### config.mk
export PLATFORM = asap7
export DESIGN_NAME = addsub_serial_ctrl
export DESIGN_NICKNAME = d
export VERILOG_FILES = /design/src/rtl/addsub_serial_ctrl.sv
export SDC_FILE = /design/constraint.sdc
export NUM_CORES = 1
export LEC_CHECK = 0
export BUFFER_PORTS_ARGS = -buffer_cell BUFx2_ASAP7_75t_R
export CORE_UTILIZATION = 45
export CORNER = BC
export CTS_BUF_LIST = BUFx4_ASAP7_75t_R BUFx8_ASAP7_75t_R
export DETAILED_ROUTE_END_ITERATION = 8
export PLACE_DENSITY = 0.69
export SETUP_SLACK_MARGIN = 15.0
export SLEW_MARGIN = 5
export SYNTH_ARGS = -nofsm -noshare
export SYNTH_HDL_FRONTEND = slang
export SYNTH_SLANG_ARGS = --single-unit
### constraint.sdc
# times in ps, capacitances in fF
create_clock -name i_clk -period 920 [get_ports i_clk]
set_input_delay 46 -clock i_clk [delete_from_list [all_inputs] [get_ports i_clk]]
set_output_delay 46 -clock i_clk [all_outputs]
set_load 2 [all_outputs]
### src/rtl/addsub_serial_ctrl.sv
// Nibble-serial A+B / A-B sequencer: one 4-bit slice per cycle, LSB first, carry registered.
// Optional `ADDSUB_FLAGS_EN adds registered o_zero / o_neg result flags.
module addsub_serial_ctrl #(
  parameter int unsigned NIBBLES = 4
) (
  input  logic                 i_clk,
  input  logic                 i_reset,
  input  logic                 i_start,
  input  logic [4*NIBBLES-1:0] i_a,
  input  logic [4*NIBBLES-1:0] i_b,
  input  logic                 i_mode,
  output logic                 o_busy,
  output logic                 o_done,
  output logic [4*NIBBLES-1:0] o_result,
  output logic                 o_c,
  output logic                 o_ovf
`ifdef ADDSUB_FLAGS_EN
  ,
  output logic                 o_zero,
  output logic                 o_neg
`endif
);

  localparam int unsigned W    = 4 * NIBBLES;
  localparam int unsigned IdxW = $clog2(NIBBLES);
  localparam logic [IdxW-1:0] LastIdx = IdxW'(NIBBLES - 1);

  typedef enum logic [1:0] {StIdle, StRun, StDone} state_e;

  state_e          state_q;
  logic [W-1:0]    a_q, b_q, shadow_q, result_q;
  logic            mode_q, carry_q, busy_q, done_q, c_q, ovf_q;
  logic [IdxW-1:0] idx_q;
`ifdef ADDSUB_FLAGS_EN
  logic            zero_q, neg_q;
`endif

  logic [3:0]   a_n, b_n;
  logic [4:0]   sum5;
  logic         c_msb_in;
  logic [W-1:0] shadow_d;

  always_comb begin
    a_n      = a_q[{idx_q, 2'b00} +: 4];
    b_n      = b_q[{idx_q, 2'b00} +: 4] ^ {4{mode_q}};
    sum5     = {1'b0, a_n} + {1'b0, b_n} + {4'b0000, carry_q};
    // Carry into bit 3 recovered from the sum bit: s3 = a3 ^ b3 ^ c3.
    c_msb_in = a_n[3] ^ b_n[3] ^ sum5[3];
    shadow_d = shadow_q;
    shadow_d[{idx_q, 2'b00} +: 4] = sum5[3:0];
  end

  always_ff @(posedge i_clk) begin
    if (i_reset) begin
      state_q  <= StIdle;
      a_q      <= '0;
      b_q      <= '0;
      shadow_q <= '0;
      result_q <= '0;
      mode_q   <= 1'b0;
      carry_q  <= 1'b0;
      busy_q   <= 1'b0;
      done_q   <= 1'b0;
      c_q      <= 1'b0;
      ovf_q    <= 1'b0;
      idx_q    <= '0;
`ifdef ADDSUB_FLAGS_EN
      zero_q   <= 1'b0;
      neg_q    <= 1'b0;
`endif
    end else begin
      unique case (state_q)
        StIdle, StDone: begin
          done_q <= 1'b0;
          if (i_start) begin
            a_q     <= i_a;
            b_q     <= i_b;
            mode_q  <= i_mode;
            carry_q <= i_mode;
            idx_q   <= '0;
            busy_q  <= 1'b1;
            state_q <= StRun;
          end else begin
            state_q <= StIdle;
          end
        end
        StRun: begin
          shadow_q <= shadow_d;
          carry_q  <= sum5[4];
          idx_q    <= idx_q + 1'b1;
          if (idx_q == LastIdx) begin
            idx_q    <= '0;
            result_q <= shadow_d;
            c_q      <= sum5[4];
            ovf_q    <= c_msb_in ^ sum5[4];
`ifdef ADDSUB_FLAGS_EN
            zero_q   <= (shadow_d == '0);
            neg_q    <= shadow_d[W-1];
`endif
            busy_q   <= 1'b0;
            done_q   <= 1'b1;
            state_q  <= StDone;
          end
        end
        default: state_q <= StIdle;
      endcase
    end
  end

  assign o_busy   = busy_q;
  assign o_done   = done_q;
  assign o_result = result_q;
  assign o_c      = c_q;
  assign o_ovf    = ovf_q;
`ifdef ADDSUB_FLAGS_EN
  assign o_zero   = zero_q;
  assign o_neg    = neg_q;
`endif

endmodule

### asap7_excerpts/config.mk
# Excerpt of asap7/config.mk
# A value set with ?= is a default, which the design's own settings replace.
export DONT_USE_CELLS          = *x1p*_ASAP7* *xp*_ASAP7*
export DONT_USE_CELLS          += SDF* ICG*
export IO_PLACER_H             ?= M4
export IO_PLACER_V             ?= M5
export PLACE_DENSITY ?= 0.60
export MIN_ROUTING_LAYER       ?= M2
export MIN_CLK_ROUTING_LAYER   ?= M4
export MAX_ROUTING_LAYER       ?= M7
### asap7_excerpts/tech.lef
# Excerpt of asap7/lef/asap7_tech_1x_201209.lef
LAYER M1
  TYPE ROUTING ;
  DIRECTION VERTICAL ;
  PITCH 0.036 ;
  WIDTH 0.018 ;
END M1
LAYER M2
  TYPE ROUTING ;
  DIRECTION HORIZONTAL ;
  WIDTH 0.018 ;
  PITCH 0.045 0.036 ;
END M2
LAYER M3
  TYPE ROUTING ;
  DIRECTION VERTICAL ;
  PITCH 0.036 ;
  WIDTH 0.018 ;
END M3
LAYER M4
  TYPE ROUTING ;
  DIRECTION HORIZONTAL ;
  PITCH 0.048 ;
  WIDTH 0.024 ;
END M4
LAYER M5
  TYPE ROUTING ;
  DIRECTION VERTICAL ;
  PITCH 0.048 ;
  WIDTH 0.024 ;
END M5
LAYER M6
  TYPE ROUTING ;
  DIRECTION HORIZONTAL ;
  PITCH 0.064 ;
  WIDTH 0.032 ;
END M6
LAYER M7
  TYPE ROUTING ;
  DIRECTION VERTICAL ;
  PITCH 0.064 ;
  WIDTH 0.032 ;
  TYPE ROUTING ;
  DIRECTION VERTICAL ;
END M7
# Excerpt of asap7/lef/asap7sc7p5t_28_R_1x_220121a.lef
SITE asap7sc7p5t
  CLASS CORE ;
  SIZE 0.054 BY 0.270 ;
END asap7sc7p5t
### asap7_excerpts/setRC.tcl
# Excerpt of asap7/setRC.tcl
# Resistance in kohm and capacitance in fF, per um of wire. Final timing uses extracted values instead.
set_layer_rc -layer M2 -resistance 4.62311E-02 -capacitance 1.84542E-01
set_layer_rc -layer M3 -resistance 3.63251E-02 -capacitance 1.53955E-01
set_layer_rc -layer M4 -resistance 2.03083E-02 -capacitance 1.89434E-01
set_layer_rc -layer M5 -resistance 1.93005E-02 -capacitance 1.71593E-01
set_layer_rc -layer M6 -resistance 1.18619E-02 -capacitance 1.76146E-01
set_layer_rc -layer M7 -resistance 1.25311E-02 -capacitance 1.47030E-01
set_wire_rc -signal -resistance 3.23151E-02 -capacitance 1.73323E-01
set_wire_rc -clock -resistance 5.13971E-02 -capacitance 1.44549E-01
### asap7_excerpts/cells.lib
/* Parts of the Liberty data used for synthesis and timing (excerpt, values as in the source).
   Cells: for some kinds of gate, the type with the most instances after synthesis (run 1). Some
   cells of the worst setup path after layout (run 1) are included. Delay tables are given for some
   arcs of that path. Where several tables fit an arc's edges, the slowest sets its delay; tables
   that set no delay on this path are left out. The other tables are samples, cut to their first
   index points. All files have the units and conditions of the first. Everything else is left out.
   */
/* asap7/lib/NLDM/asap7sc7p5t_INVBUF_RVT_FF_nldm_220122.lib.gz */
library (asap7sc7p5t_INVBUF_RVT_FF_nldm_211120) {
  delay_model : table_lookup;
  capacitive_load_unit (1,ff);
  leakage_power_unit : "1pW";
  time_unit : "1ps";
  voltage_unit : "1V";
  nom_temperature : 0;
  nom_voltage : 0.77;
  operating_conditions (PVT_0P77V_0C) {
    process : 1;
    temperature : 0;
    voltage : 0.77;
  }
  cell (INVx1_ASAP7_75t_R) {
    area : 0.04374;
    leakage_power () {
      value : 32.6162;
    }
    pin (Y) {
      direction : output;
      function : "!A";
      max_capacitance : 46.08;
    }
    pin (A) {
      direction : input;
      capacitance : 0.683716;
      rise_capacitance : 0.683678;
      fall_capacitance : 0.683716;
    }
  }
}
/* asap7/lib/NLDM/asap7sc7p5t_OA_RVT_FF_nldm_211120.lib.gz */
library (asap7sc7p5t_OA_RVT_FF_nldm_211120) {
  lu_table_template (delay_template_7x7_x1) {
    variable_1 : input_net_transition;
    variable_2 : total_output_net_capacitance;
  }
  power_lut_template (power_template_7x7_x1) {
    variable_1 : input_transition_time;
    variable_2 : total_output_net_capacitance;
  }
  cell (OA211x2_ASAP7_75t_R) {
    area : 0.11664;
    leakage_power () {
      value : 109.87;
    }
    pin (Y) {
      direction : output;
      function : "(A1 * B * C) + (A2 * B * C)";
      max_capacitance : 92.16;
      internal_power () {
        related_pin : "C";
        when : "(!A1 * A2 * B)";
        rise_power (power_template_7x7_x1) {
          index_1 ("5, 10, 20");
          index_2 ("1.44, 2.88");
          values ( \
            "0.241871, 0.248194", \
            "0.239628, 0.245737", \
            "0.236844, 0.242005" \
          );
        }
      }
    }
    pin (A1) {
      direction : input;
      capacitance : 0.541166;
      rise_capacitance : 0.536639;
      fall_capacitance : 0.541166;
    }
    pin (A2) {
      direction : input;
      capacitance : 0.570419;
      rise_capacitance : 0.570067;
      fall_capacitance : 0.570419;
    }
    pin (B) {
      direction : input;
      capacitance : 0.437017;
      rise_capacitance : 0.437017;
      fall_capacitance : 0.430291;
    }
    pin (C) {
      direction : input;
      capacitance : 0.447261;
      rise_capacitance : 0.447261;
      fall_capacitance : 0.439142;
    }
  }
  cell (OAI21x1_ASAP7_75t_R) {
    area : 0.11664;
    pin (Y) {
      direction : output;
      function : "(!A1 * !A2) + (!B)";
      max_capacitance : 46.08;
      timing () {
        related_pin : "A1";
        timing_sense : negative_unate;
        timing_type : combinational;
        cell_rise (delay_template_7x7_x1) {
          index_1 ("5, 10, 20, 40, 80, 160, 320");
          index_2 ("0.72, 1.44, 2.88, 5.76, 11.52, 23.04, 46.08");
          values ( \
            "7.6241, 9.54004, 13.247, 20.5936, 35.1885, 64.3767, 122.719", \
            "9.12952, 11.0154, 14.7337, 22.0504, 36.7651, 65.9289, 124.215", \
            "11.6419, 13.9745, 17.9575, 25.3339, 39.8842, 68.9281, 127.262", \
            "15.0582, 18.0923, 23.2044, 31.831, 46.4458, 75.3441, 133.735", \
            "19.9028, 23.8258, 30.5066, 41.588, 58.9753, 88.3953, 146.111", \
            "27.3357, 32.2726, 40.6349, 55.1452, 78.124, 113.971, 172.629", \
            "39.0794, 45.3435, 56.0742, 74.0835, 104.022, 150.002, 223.298" \
          );
        }
      }
    }
    pin (A1) {
      direction : input;
      capacitance : 1.23921;
      rise_capacitance : 1.23921;
      fall_capacitance : 1.22492;
    }
    pin (A2) {
      direction : input;
      capacitance : 1.07892;
      rise_capacitance : 1.07761;
      fall_capacitance : 1.07892;
    }
    pin (B) {
      direction : input;
      capacitance : 1.37889;
      rise_capacitance : 1.37827;
      fall_capacitance : 1.37889;
    }
  }
}
/* asap7/lib/NLDM/asap7sc7p5t_SIMPLE_RVT_FF_nldm_211120.lib.gz */
library (asap7sc7p5t_SIMPLE_RVT_FF_nldm_250407) {
  lu_table_template (delay_template_7x7) {
    variable_1 : input_net_transition;
    variable_2 : total_output_net_capacitance;
  }
  cell (FAx1_ASAP7_75t_R) {
    area : 0.20412;
    pin (CON) {
      direction : output;
      function : "(!A * !B) + (!A * !CI) + (!B * !CI)";
      max_capacitance : 46.08;
      timing () {
        related_pin : "CI";
        timing_sense : negative_unate;
        timing_type : combinational;
        when : "(!A * B)";
        cell_rise (delay_template_7x7) {
          index_1 ("5, 10, 20, 40, 80, 160, 320");
          index_2 ("0.72, 1.44, 2.88, 5.76, 11.52, 23.04, 46.08");
          values ( \
            "13.4748, 17.357, 24.9282, 39.8634, 69.5852, 128.93, 247.564", \
            "14.9002, 18.8075, 26.4331, 41.4159, 71.1427, 130.533, 249.192", \
            "17.9819, 21.8717, 29.5052, 44.5427, 74.3594, 133.754, 252.422", \
            "23.0376, 27.7676, 35.8551, 50.8996, 80.7694, 140.195, 258.893", \
            "29.8491, 36.0523, 46.5197, 63.7903, 93.7402, 153.196, 271.911", \
            "39.5308, 47.439, 60.9668, 83.2717, 119.301, 179.353, 298.026", \
            "53.6574, 63.7387, 81.1901, 110.409, 157.159, 230.078, 350.627" \
          );
        }
      }
    }
    pin (SN) {
      direction : output;
      function : "(A * B * !CI) + (A * !B * CI) + (!A * B * CI) + (!A * !B * !CI)";
      max_capacitance : 46.08;
    }
    pin (A) {
      direction : input;
      capacitance : 2.04328;
      rise_capacitance : 2.04328;
      fall_capacitance : 2.0414;
    }
    pin (B) {
      direction : input;
      capacitance : 2.24198;
      rise_capacitance : 2.23871;
      fall_capacitance : 2.24198;
    }
    pin (CI) {
      direction : input;
      capacitance : 1.65129;
      rise_capacitance : 1.64904;
      fall_capacitance : 1.65129;
    }
  }
  cell (NAND2x1_ASAP7_75t_R) {
    area : 0.08748;
    cell_leakage_power : 73.0228;
    leakage_power () {
      value : 73.0228;
    }
    pin (Y) {
      direction : output;
      function : "(!A) + (!B)";
      max_capacitance : 46.08;
    }
    pin (A) {
      direction : input;
      capacitance : 1.07898;
      rise_capacitance : 1.07898;
      fall_capacitance : 1.04531;
    }
    pin (B) {
      direction : input;
      capacitance : 1.08055;
      rise_capacitance : 1.07894;
      fall_capacitance : 1.08055;
    }
  }
}
/* asap7/lib/NLDM/asap7sc7p5t_SEQ_RVT_FF_nldm_220123.lib */
library (asap7sc7p5t_SEQ_RVT_FF_nldm_220123) {
  power_lut_template (passive_power_template_7x1) {
    variable_1 : input_transition_time;
  }
  cell (DFFHQNx1_ASAP7_75t_R) {
    area : 0.2916;
    leakage_power () {
      value : 150.698;
    }
    pin (QN) {
      direction : output;
      function : "IQN";
      max_capacitance : 46.08;
    }
    pin (CLK) {
      direction : input;
      capacitance : 0.52201;
      rise_capacitance : 0.517449;
      fall_capacitance : 0.52201;
      internal_power () {
        when : "(!D * !QN)";
        fall_power (passive_power_template_7x1) {
          index_1 ("5, 10, 20");
          values ( \
            "0.729938, 0.724046, 0.718802" \
          );
        }
      }
    }
    pin (D) {
      direction : input;
      capacitance : 0.62135;
      rise_capacitance : 0.62135;
      fall_capacitance : 0.619256;
    }
    ff (IQN,IQNN) {
      clocked_on : "CLK";
      next_state : "!D";
    }
  }
}
**The excerpt's cells in the synthesized netlist (run 1)**

Instances and area:

| cell | number | area of all instances (um2) |
|---|---|---|
| DFFHQNx1 | 70 | 20.412 |
| NAND2x1 | 70 | 6.124 |
| OA211x2 | 63 | 7.348 |
| INVx1 | 33 | 1.443 |
| OAI21x1 | 3 | 0.350 |
| FAx1 | 2 | 0.408 |
| types not in the excerpt (26) | 119 | 13.691 |
| total | 360 | 49.776 |

**Worst setup path after layout (run 1), arc by arc**

Loads are pin plus wire capacitance. Wire resistance can move a delay away from a plain table lookup.

- Path type: register to register
- Clock arrival at the launching flip-flop: 45.6 ps

Arcs:

| cell | arc | edges | input wire delay (ps) | input transition (ps) | load (fF) | arc delay (ps) | arrival at the output (ps) |
|---|---|---|---|---|---|---|---|
| DFFHQNx1 | CLK to QN | rise to rise | 0.0 | 16.8 | 25.64 | 105.8 | 151.4 |
| INVx6 | A to Y | rise to fall | 3.2 | 165.3 | 18.09 | 30.3 | 185.0 |
| OAI21x1 | A1 to Y | fall to rise | 1.1 | 48.3 | 0.72 | 16.1 | 202.2 |
| AO21x1 | A2 to Y | rise to rise | 0.1 | 18.4 | 1.08 | 16.7 | 219.0 |
| XNOR2x2 | B to Y | rise to fall | 0.0 | 11.2 | 1.73 | 26.5 | 245.5 |
| FAx1 | CI to CON | fall to rise | 0.1 | 10.2 | 3.10 | 27.5 | 273.1 |
| FAx1 | CI to CON | rise to fall | 0.3 | 49.9 | 2.05 | 28.2 | 301.6 |
| INVx1 | A to Y | fall to rise | 0.1 | 36.6 | 2.20 | 17.7 | 319.3 |
| AO32x1 | A1 to Y | rise to rise | 0.3 | 22.4 | 0.74 | 21.1 | 340.7 |
| AO221x1 | B1 to Y | rise to rise | 0.1 | 10.0 | 2.94 | 25.4 | 366.2 |
| XNOR2x2 | B to Y | rise to fall | 0.2 | 22.6 | 1.16 | 27.5 | 393.8 |
| AOI21x1 | A2 to Y | fall to rise | 0.1 | 7.8 | 0.66 | 8.1 | 402.0 |

- Data arrival time: 402.0 ps
- Required time: 955.1 ps
- Setup slack: 553.0 ps

==> summary.txt, run 1 <==
Clock network
  – Max clock buf depth: 2
  – CTS-repair resized insts: 0
  – Hold Buf Count CTS: 0
  – Cts bufs inserted: 9
  – Root Driver: BUFx4
  – Clock slew at reported path FFs: 17 ps
  – Num Clock Sinks: 70
  – CTS HTree Levels: 3
  – Worst-Skew Late Latency: around 47 ps
  – Post-CTS Setup Repair Bufs: 0
  – CTS tree: done

Synthesis
  – Ys Warns: 1
  – Register area share after synthesis: slightly above 40%
  – Netlist Area Pre-Place: 49.8 µm²
  – Primary FF master, synth: DFFHQNx1
  – Yosys cell types: 32
  – Post-synthesis instance total: 360
  – Async set or reset register ratio after synthesis: 0%
  – Post-synthesis register bit count: 70
  – Synthesized area per cell: 0.138 µm²
  – Syn_nets: 398

Global route
  – GRT overflow: 0
  – First-pass GRT wire length: 1370 µm
  – Largest net degree at the start of global routing: 71
  – Global Route M4 Usage: 2.63%
  – Number of global-route vias before repair: 3,000
  – M3 Track Usage GR: 11.6%
  – M2 Usage GRT: 16.5%
  – GRT busiest layer: M2
  – GRT Util Overall: 6.83%

Die
  – Die footprint: approximately 160 µm²
  – Die width: 12.5 µm
  – # IOs: 56
  – Initial Util: a little under half
  – Std cell rows: 38
  – DIE HEIGHT: 12.5 µm
  – Core area: between 100 and 150 µm²

Setup path
  – CP arrival: 402 ps
  – Worst reg2reg startpoint: idx_q[1]$_SDFFE_PP0P_
  – Critical-path maximum fanout: 26
  – R2R setup slack: 553 ps
  – Critical Path Sink Type: flip-flop
  – FF-to-FF End: o_ovf$_SDFFE_PP0P_
  – Crit Path Class: flip-flop to flip-flop
  – CP Launch Type: flip-flop
  – Crit path required time: 955 ps
  – Reg2Reg Depth: 11

Power
  – Clock group share of total power: 28.2%
  – Net Sw Power: 0.0749 mW
  – Pleak: between 30 and 40 nW
  – Power per standard cell area: 4650 mW/mm²
  – Logic pwr share: 21.0%
  – Switch share: 29.3%
  – VDD IR max: 1240 µV
  – Pint: 0.181 mW
  – Flop pwr share: between 50% and 60%

Placed design
  – Setup WS pre-CTS: 556 ps
  – Placer Congestion: 0.544
  – Buffers on Ports: 55
  – Hpwl dp: 567 µm

STA
  – Final Max Slew Viols: 0
  – Max Freq: 2.72 GHz
  – Period minus WS final: ~370 ps
  – Worst-Margin Slew: approximately 230 ps
  – Setup total negative slack: 0 ps
  – Final setup fails: 0
  – Final hold vios: 0
  – Final Worst Setup Slack: 553 ps
  – Max Clock Skew: 3.32 ps
  – Rel. slew slack: 26.9%
  – RSZ-0062 raised after global routing: no
  – Final period utilization: 39.9%

Worst hold path
  – HP Start: i_a[4]
  – Hold Path Depth: 2
  – Hold crit path type: input port to flip-flop
  – Hold Crit Endpoint: a_q[4]$_SDFFE_PP0P_

Layout
  – Utilization after layout: between 50% and 60%
  – Final nets: 435
  – Area of the multi-input gates: between 20 and 30 µm²
  – FILL cells: 549
  – Share of post-route cells with drive strength above 1: 43.5%
  – Register area: 20.4 µm²
  – Ant. Diodes: 0
  – Synth-to-Final Area Change: 10.4%

Flow run
  – Number of max-cap violations: 0

Drt
  – DR DRC count: 0
  – DRT Pass-1 Iters: 4
  – Final antenna-violating net count: 0
  – Wire per inst: 1.72 µm
  – Final WL: just over 800 µm
  – Initial DRC Count: 95
  – Via/cell ratio: about 6.5
  – Routed via count: 3,129

Outcome
  – Status: completed
## sequential cells by signal, indices dropped and copies added (netlist names)
name,flops
o_c,1
o_ovf,1
state_q,2
o_result,16
a_q,16
o_done,1
carry_q,1
shadow_q,12
mode_q,1
idx_q,2
b_q,16
o_busy,1
## power by group through the flow
stage / registers (mW) / clock network [mW] / logic [mW]
detailed placement: 0.134 / 0 / 0.0535
CTS: 0.130 / 0.0732 / 0.0538
finish: 0.130 / 0.0721 / 0.0537
global placement: 0.134 / 0 / 0.0532
floorplan: 0.132 / 0 / 0.0481
global route: 0.130 / 0.0770 / 0.0564
## critical path, stage by stage (launching register included)
cell and delay [ps]:
DFFHQNx1 106, INVx6 30, OAI21x1 16, AO21x1 17
XNOR2x2 26, FAx1 28, FAx1 28, INVx1 18
AO32x1 21, AO221x1 25, XNOR2x2 27, AOI21x1 8
## logic make-up (layout without fill, tap and decap cells)
kind of cell	Yosys count	after routing	synth area share, %
and+or+nand+nor	102	102	18.3
adders and majority gates	2	2	0.820
AOI/OAI and AO/OA	114	114	28.8
buffers and inverters	64	106	8.44
DFF	70	70	41.0
xor gates and xnor gates	8	8	2.61
## worst max path at each step
stage	startpoint	endpoint	slack, ps
3_5_place_dp	idx_q[1]$_SDFFE_PP0P_	o_c$_SDFFE_PP0P_	556
3_3_place_gp	idx_q[1]$_SDFFE_PP0P_	o_c$_SDFFE_PP0P_	563
4_1_cts	idx_q[1]$_SDFFE_PP0P_	o_ovf$_SDFFE_PP0P_	553
5_1_grt	idx_q[1]$_SDFFE_PP0P_	o_ovf$_SDFFE_PP0P_	537
6_report	idx_q[1]$_SDFFE_PP0P_	o_ovf$_SDFFE_PP0P_	553
2_1_floorplan	idx_q[1]$_SDFFE_PP0P_	o_ovf$_SDFFE_PP0P_	612
## layout make-up
cell class	instances	area share (%)
Clock inverter	6	0.822
Multi-Input combinational cell	226	45.9
Clock buffer	10	1.86
Timing Repair Buffer	55	7.29
Tap cell	76	4.03
Inverter	35	2.97
Sequential cell	70	37.1
## layer usage
layer	routed length, µm	vias to the layer above	part of all wire, %
M7	0	-	0
M2	356	1638	43
M5	39	0	4.8
M6	0	0	0
M1	-	1301	-
M3	358	150	44
M4	67	40	8.2
## stage by stage
step	power [mW]	hold slack, ps	std cells	instance area, µm²
2_1_floorplan	0.180	35.1	360	49.8
4_1_cts	0.257	16.9	478	55.0
3_5_place_dp	0.187	37.7	462	53.5
3_3_place_gp	0.187	37.6	462	53.5
5_1_grt	0.263	14.9	478	55.0
6_report	0.255	17.9	478	55.0
## cell usage after synthesis, types with 3 or more instances
library cell	count	area share (%)
DFFHQNx1	70	41
NAND2x1	70	12
OA211x2	63	15
INVx1	33	2.9
BUFx2	24	3.5
AO21x1	13	2.3
AND2x2	10	1.8
AO211x2	8	3.7
AOI21x1	8	1.9
NOR2x1	7	1.2
OR3x1	7	1.2
XNOR2x2	7	2.3
AOI211x1	6	2.1
OA21x2	5	1.0
AND2x4	3	0.88
OAI21x1	3	0.70
## cell usage in the layout, fill, tap and decap left out, types with 3 or more instances in the layout
master	netlist	final
NAND2x1	70	69
BUFx4	0	10
NOR2x1	7	7
BUFx2	24	55
OA211x2	63	63
AOI211x1	6	6
DFFHQNx1	70	70
INVx2	0	3
AND2x2	10	10
OAI21x1	3	3
INVx1	33	33
AOI21x1	8	8
XNOR2x2	7	7
AND2x4	3	3
OA21x2	5	5
AO211x2	8	8
OR3x1	7	7
AO21x1	13	13
No activity file was read; power rests on OpenSTA's default activity.
==> inputs of run 2 (changes only) <==
--- a/config.mk
+++ b/config.mk
@@ -10,7 +10,7 @@
 export CORNER = BC
 export CTS_BUF_LIST = BUFx4_ASAP7_75t_R BUFx8_ASAP7_75t_R
 export DETAILED_ROUTE_END_ITERATION = 8
-export PLACE_DENSITY = 0.69
+export PLACE_DENSITY = 0.71
 export SETUP_SLACK_MARGIN = 15.0
 export SLEW_MARGIN = 5
 export SYNTH_ARGS = -nofsm -noshare
==> constraint.sdc (replaced) <==
# times in ps, capacitances in fF
create_clock -name i_clk -period 328 [get_ports i_clk]
set_input_delay 16.4 -clock i_clk [delete_from_list [all_inputs] [get_ports i_clk]]
set_output_delay 16.4 -clock i_clk [all_outputs]
set_load 2 [all_outputs]
==> summary.txt, run 2 (synthesis results as in run 1) <==
Drt
  – Routed via count: 3,535 (+13%)
  – DRT Pass-1 Iters: 3 (-1)
  – Via/cell ratio: 6.37 (-2.7%)
  – Final WL: 879 µm (+7.1%)
  – DR DRC count: 0 (unchanged)
  – Wire per inst: 1.58 µm (-7.8%)
  – Initial DRC Count: 109 (+15%)
  – Final antenna-violating net count: 0 (unchanged)

STA
  – Final period utilization: 92.3% (+52 points)
  – RSZ-0062 raised after global routing: no
  – Rel. slew slack: 69.0% (+42 points)
  – Worst-Margin Slew: 99.2 ps (-135 ps)
  – Max Freq: 3.30 GHz (+21%)
  – Final Max Slew Viols: 0 (unchanged)
  – Final setup fails: 0 (unchanged)
  – Period minus WS final: 303 ps (-64.1 ps)
  – Max Clock Skew: 2.63 ps (-0.691 ps)
  – Final hold vios: 0 (unchanged)
  – Setup total negative slack: 0 ps (unchanged)

Layout
  – Most frequent cells in the layout: BUFx2 (122), NAND2x1 (69), DFFHQNx1 (69), OA211x2 (63), INVx1 (33)
  – Final nets: 512 (+18%)
  – Synth-to-Final Area Change: 22.7%
  – Ant. Diodes: 0 (unchanged)
  – Share of post-route cells with drive strength above 1: 52.8% (+9.3 points)
  – Most common cell after layout, fill and taps aside: BUFx2

Power
  – VDD IR max: 4060 µV (+230%)
  – Final Total Pwr: 0.739 mW (+190%)
  – Pleak: 38.6 nW (+13%)
  – Power per standard cell area: 12,100 mW/mm² (+160%)

Setup path
  – CP arrival: 341 ps (-61 ps)
  – Worst reg2reg startpoint: idx_q[0]$_SDFFE_PP0P_
  – FF-to-FF End: o_ovf$_SDFFE_PP0P_
  – Critical path's largest stage delay: 46 ps (-60 ps)
  – Critical-path cell list: INVx3 > OA211x2 > AO21x1 > XNOR2x2 > FAx1 > FAx1 > INVx1 > AO32x1 > AO221x1 > XNOR2x2 > AOI21x1
  – Critical Path Sink Type: flip-flop
  – CP Buf/Inv Count: 2 (unchanged)
  – CP Launch Type: flip-flop
  – Reg2Reg Depth: 11 (unchanged)
  – Critical-path maximum fanout: 14 (-46%)
  – Slowest cell on the critical path: DFFHQNx1
  – Crit path required time: 366 ps (-589 ps)
  – Kind of cell adding the most delay to the critical path: compound AO/OA/AOI/OAI gates
  – Crit Path Class: flip-flop to flip-flop
  – R2R setup slack: 25 ps (-528 ps)

Placed design
  – Placer Congestion: 0.563 (+3.6%)
  – Buffers on Ports: 55 (unchanged)
  – Hpwl dp: 600 µm (+5.8%)

Clock network
  – Cts bufs inserted: 9 (unchanged)
  – CTS HTree Levels: 3 (unchanged)
  – Max clock buf depth: 2 (unchanged)
  – Num Clock Sinks: 70 (unchanged)
  – Clock slew at reported path FFs: 18 ps (about the same)
  – Worst-Skew Late Latency: 47 ps (about the same)
  – Root Driver: BUFx4
  – CTS tree: done

Global route
  – Largest net degree at the start of global routing: 44 (-38%)
  – GRT overflow: 0 (unchanged)
  – First-pass GRT wire length: 1450 µm (+6.2%)
  – GRT Util Overall: 7.20% (+0.37 points)
  – Number of global-route vias before repair: 3,296 (+9.9%)

Die
  – Die footprint: 157 µm² (unchanged)
  – Initial Util: 46.3% (unchanged)
  – # IOs: 56 (unchanged)
  – DIE HEIGHT: 12.5 µm (unchanged)
  – Std cell rows: 38 (unchanged)
  – Die width: 12.5 µm (unchanged)
  – Core area: 107 µm² (unchanged)

Worst hold path
  – Hold crit path type: input port to flip-flop
  – HP Start: i_mode
  – Hold Crit Endpoint: mode_q$_SDFFE_PP0P_
  – Hold Path Depth: 3 (+1)

Flow run
  – Number of max-cap violations: 0 (unchanged)

Outcome
  – Status: completed
==> run 2: what timing repair did <==
item / 4_1_cts / 5_1_grt
hold endpoints to repair: 40 / 2
hold buffers: 65 / 2
gates resized for setup: 0 / 1
setup buffers: 0 / 2
setup endpoints to repair: 0 / 1
==> run 2: how the worst max path moves through the flow <==
stage | start | to | cells past startpoint
3_5_place_dp | idx_q[1]$_SDFFE_PP0P_ | o_ovf$_SDFFE_PP0P_ | 11
3_3_place_gp | idx_q[1]$_SDFFE_PP0P_ | o_ovf$_SDFFE_PP0P_ | 11
4_1_cts | idx_q[1]$_SDFFE_PP0P_ | o_ovf$_SDFFE_PP0P_ | 11
6_report | idx_q[0]$_SDFFE_PP0P_ | o_ovf$_SDFFE_PP0P_ | 11
2_1_floorplan | idx_q[1]$_SDFFE_PP0P_ | o_ovf$_SDFFE_PP0P_ | 13
5_1_grt | idx_q[0]$_SDFFE_PP0P_ | o_ovf$_SDFFE_PP0P_ | 11
==> run 2: worst register-to-register path, stage delays in order, from the launching register on <==
cell,delay [ps]
DFFHQNx1,46
INVx3,17
OA211x2,38
AO21x1,17
XNOR2x2,20
FAx1,29
FAx1,27
INVx1,17
AO32x1,21
AO221x1,26
XNOR2x2,28
AOI21x1,8
==> run 2: routing by layer <==
layer | routed length [µm] | vias to the layer above | GRT usage (%)
M1 | - | 1454 | -
M2 | 364 | 1878 | 16.4
M3 | 412 | 165 | 13.4
M4 | 67 | 38 | 2.99
M5 | 34 | 0 | 2.75
M6 | 0 | 0 | 0
M7 | 0 | - | 0
==> run 2: final cells by class <==
type	instances	area, µm²
multi-input combinational	226	25.2
clock inverter	7	0.787
sequential	70	20.4
clock buffer	9	0.919
fill	549	46.4
timing repair buffer	132	9.89
tap	76	2.22
inverter	35	1.63
==> run 2: power breakdown <==
part,switching (mW),total [mW],internal (mW)
Sequential,0.0165,0.360,0.344
Clock,0.128,0.206,0.0781
Combinational,0.0788,0.173,0.0939
==> run 2: through the flow <==
| step | hold WS, ps | worst slack, ps | std cells | area, µm² | utilization [%] |
|---|---|---|---|---|---|
| 2_1_floorplan | 21.2 | 19.6 | 360 | 49.8 | - |
| 5_1_grt | 0.00687 | 18.7 | 555 | 61.1 | 56.8 |
| 4_1_cts | 0.120 | 17.1 | 551 | 60.7 | 56.5 |
| 3_3_place_gp | 37.6 | 20.7 | 470 | 54.3 | 50.5 |
| 6_report | 2.92 | 25.1 | 555 | 61.1 | 56.8 |
| 3_5_place_dp | 37.9 | 15.3 | 470 | 54.3 | 50.5 |
==> inputs of run 3 (changes only) <==
--- a/config.mk
+++ b/config.mk
@@ -10,7 +10,7 @@
 export CORNER = BC
 export CTS_BUF_LIST = BUFx4_ASAP7_75t_R BUFx8_ASAP7_75t_R
 export DETAILED_ROUTE_END_ITERATION = 8
-export PLACE_DENSITY = 0.71
+export PLACE_DENSITY = 0.69
 export SETUP_SLACK_MARGIN = 15.0
 export SLEW_MARGIN = 5
 export SYNTH_ARGS = -nofsm -noshare
==> constraint.sdc (replaced) <==
# times in ps, capacitances in fF
create_clock -name i_clk -period 380 [get_ports i_clk]
set_input_delay 19 -clock i_clk [delete_from_list [all_inputs] [get_ports i_clk]]
set_output_delay 19 -clock i_clk [all_outputs]
set_load 2 [all_outputs]
==> summary.txt, run 3 (synthesis results as in run 1) <==
Setup path
  – Critical Path Sink Type: flip-flop
  – CP Launch Type: flip-flop
  – CP arrival: 362 ps (+21 ps)
  – Crit path required time: 415 ps (+49 ps)
  – Critical-path maximum fanout: 12 (-2)
  – Crit Path Class: flip-flop to flip-flop

Global route
  – Number of global-route vias before repair: 3,187 (-3.3%)
  – Largest net degree at the start of global routing: 43 (-2.3%)
  – First-pass GRT wire length: 1470 µm (+1.1%)
  – GRT overflow: 0 (unchanged)
  – GRT Util Overall: 7.30% (+0.091 points)

Layout
  – Ant. Diodes: 0 (unchanged)
  – Final nets: 491 (-4.1%)
  – Synth-to-Final Area Change: 19.3%
  – Most common cell after layout, fill and taps aside: BUFx2
  – Most frequent cells in the layout: BUFx2 (104), DFFHQNx1 (70), NAND2x1 (69), OA211x2 (63), INVx1 (33)
  – Area of the multi-input gates: 25.2 µm² (unchanged)
  – FILL cells: 554 (+0.91%)
  – Share of post-route cells with drive strength above 1: 50.4% (-2.4 points)
  – Register area: 20.4 µm² (about the same)

Drt
  – Final antenna-violating net count: 0 (unchanged)
  – DRT Pass-1 Iters: 4 (+1)
  – WL M2: 378 µm (+3.8%)
  – Initial DRC Count: 49 (-55%)
  – Routed via count: 3,414 (-3.4%)
  – Wire per inst: 1.69 µm (+6.9%)
  – DR DRC count: 0 (unchanged)
  – Via/cell ratio: 6.39 (+0.38%)
  – WL M4: 63 µm (-6.0%)
  – Routed wl M3: 425 µm (+3.2%)
  – Final WL: 904 µm (+2.8%)

Flow run
  – Number of max-cap violations: 0 (unchanged)

STA
  – Final hold vios: 0 (unchanged)
  – Final period utilization: 86.0% (-6.4 points)
  – Max Freq: 3.06 GHz (-7.3%)
  – RSZ-0062 raised after global routing: no
  – Final setup fails: 0 (unchanged)
  – Final Max Slew Viols: 0 (unchanged)
  – Worst-Margin Slew: 144 ps (+44.4 ps)
  – Max Clock Skew: 2.84 ps (+0.210 ps)
  – Setup total negative slack: 0 ps (unchanged)
  – Worst Hold Slack: 1.96 ps (-0.965 ps)
  – Final Worst Setup Slack: 53.3 ps (+28.2 ps)
  – Rel. slew slack: 55.1% (-14 points)
  – Period minus WS final: 327 ps (+23.8 ps)

Clock network
  – Worst-Skew Late Latency: 47 ps (about the same)
  – CTS HTree Levels: 3 (unchanged)
  – Max clock buf depth: 2 (unchanged)
  – Num Clock Sinks: 70 (unchanged)
  – Post-CTS Setup Repair Bufs: 0 (unchanged)
  – Hold Buf Count CTS: 34 (-48%)
  – CTS tree: done
  – Root Driver: BUFx4
  – CTS-repair resized insts: 0 (unchanged)
  – Cts bufs inserted: 9 (unchanged)
  – Clock slew at reported path FFs: 18 ps (about the same)

Die
  – Initial Util: 46.3% (unchanged)
  – Die width: 12.5 µm (unchanged)
  – Std cell rows: 38 (unchanged)
  – Die footprint: 157 µm² (unchanged)
  – # IOs: 56 (unchanged)
  – Core area: 107 µm² (unchanged)
  – DIE HEIGHT: 12.5 µm (unchanged)

Power
  – Final Total Pwr: 0.632 mW (-14%)
  – Power per standard cell area: 10,600 mW/mm² (-12%)
  – Pleak: 37.1 nW (-3.7%)
  – VDD IR max: 3650 µV (-10%)

Placed design
  – Placer Congestion: 0.564 (+0.11%)
  – Setup WS pre-CTS: 56.1 ps (+40.8 ps)
  – Hpwl dp: 615 µm (+2.6%)
  – Buffers on Ports: 55 (unchanged)

Outcome
  – Status: completed

Worst hold path
  – Hold crit path type: input port to flip-flop
[run 3: cell types whose count changed in the layout (fill, tap and decap cells not counted)]
cell,delta
DFFHQNx2,-1
DFFHQNx1,+1
BUFx3,-1
BUFx2,-18
BUFx6f,-2
[run 3: where the power goes]
group | switching, mW | internal (mW)
combinational | 0.0662 | 0.0759
clock | 0.110 | 0.0675
sequential | 0.0150 | 0.297
[run 3: path summary, 6_finish.rpt]
| path | from | end | slack (ps) | cells past startpoint |
|---|---|---|---|---|
| worst max-delay path | idx_q[1]$_SDFFE_PP0P_ | o_ovf$_SDFFE_PP0P_ | 53 | 11 |
| worst min-delay path | i_b[3] | b_q[3]$_SDFFE_PP0P_ | 2 | 3 |
| worst min register to register | o_result[12]$_SDFFE_PP0P_ | o_result[12]$_SDFFE_PP0P_ | 38 | 1 |
| worst max register to register | idx_q[1]$_SDFFE_PP0P_ | o_ovf$_SDFFE_PP0P_ | 53 | 11 |
[run 3: routing by layer]
metal / GRT usage (%) / vias up / part of all wire, %
M7: 0 / - / 0
M6: 0 / 0 / 0
M5: 3.15 / 0 / 4.1
M4: 2.60 / 45 / 7.0
M3: 13.4 / 150 / 47
M2: 16.9 / 1806 / 42
M1: - / 1413 / -
[run 3: per-stage QoR]
step	util, %	cells	instance area [µm²]
after detailed placement	50.3	469	54.1
after global placement	50.3	469	54.1
after CTS	54.2	519	58.3
after global routing	55.2	534	59.4
after floorplan	-	360	49.8
final	55.2	534	59.4
[run 3: layout make-up]
cell class	instances	area share, %
Sequential cell	70	34.4
Tap cell	76	3.73
Clock buffer	9	1.55
Multi-Input combinational cell	226	42.5
Timing Repair Buffer	111	13.8
Inverter	35	2.75
Clock inverter	7	1.33
[run 3: critical path, cell delays in order (launching register included)]
cell      delay (ps)
DFFHQNx1          73
BUFx3             29
NAND2x1            7
OA211x2           26
AO21x1            21
FAx1              31
FAx1              28
INVx1             17
AO32x1            21
AO221x1           26
XNOR2x2           28
AOI21x1            8
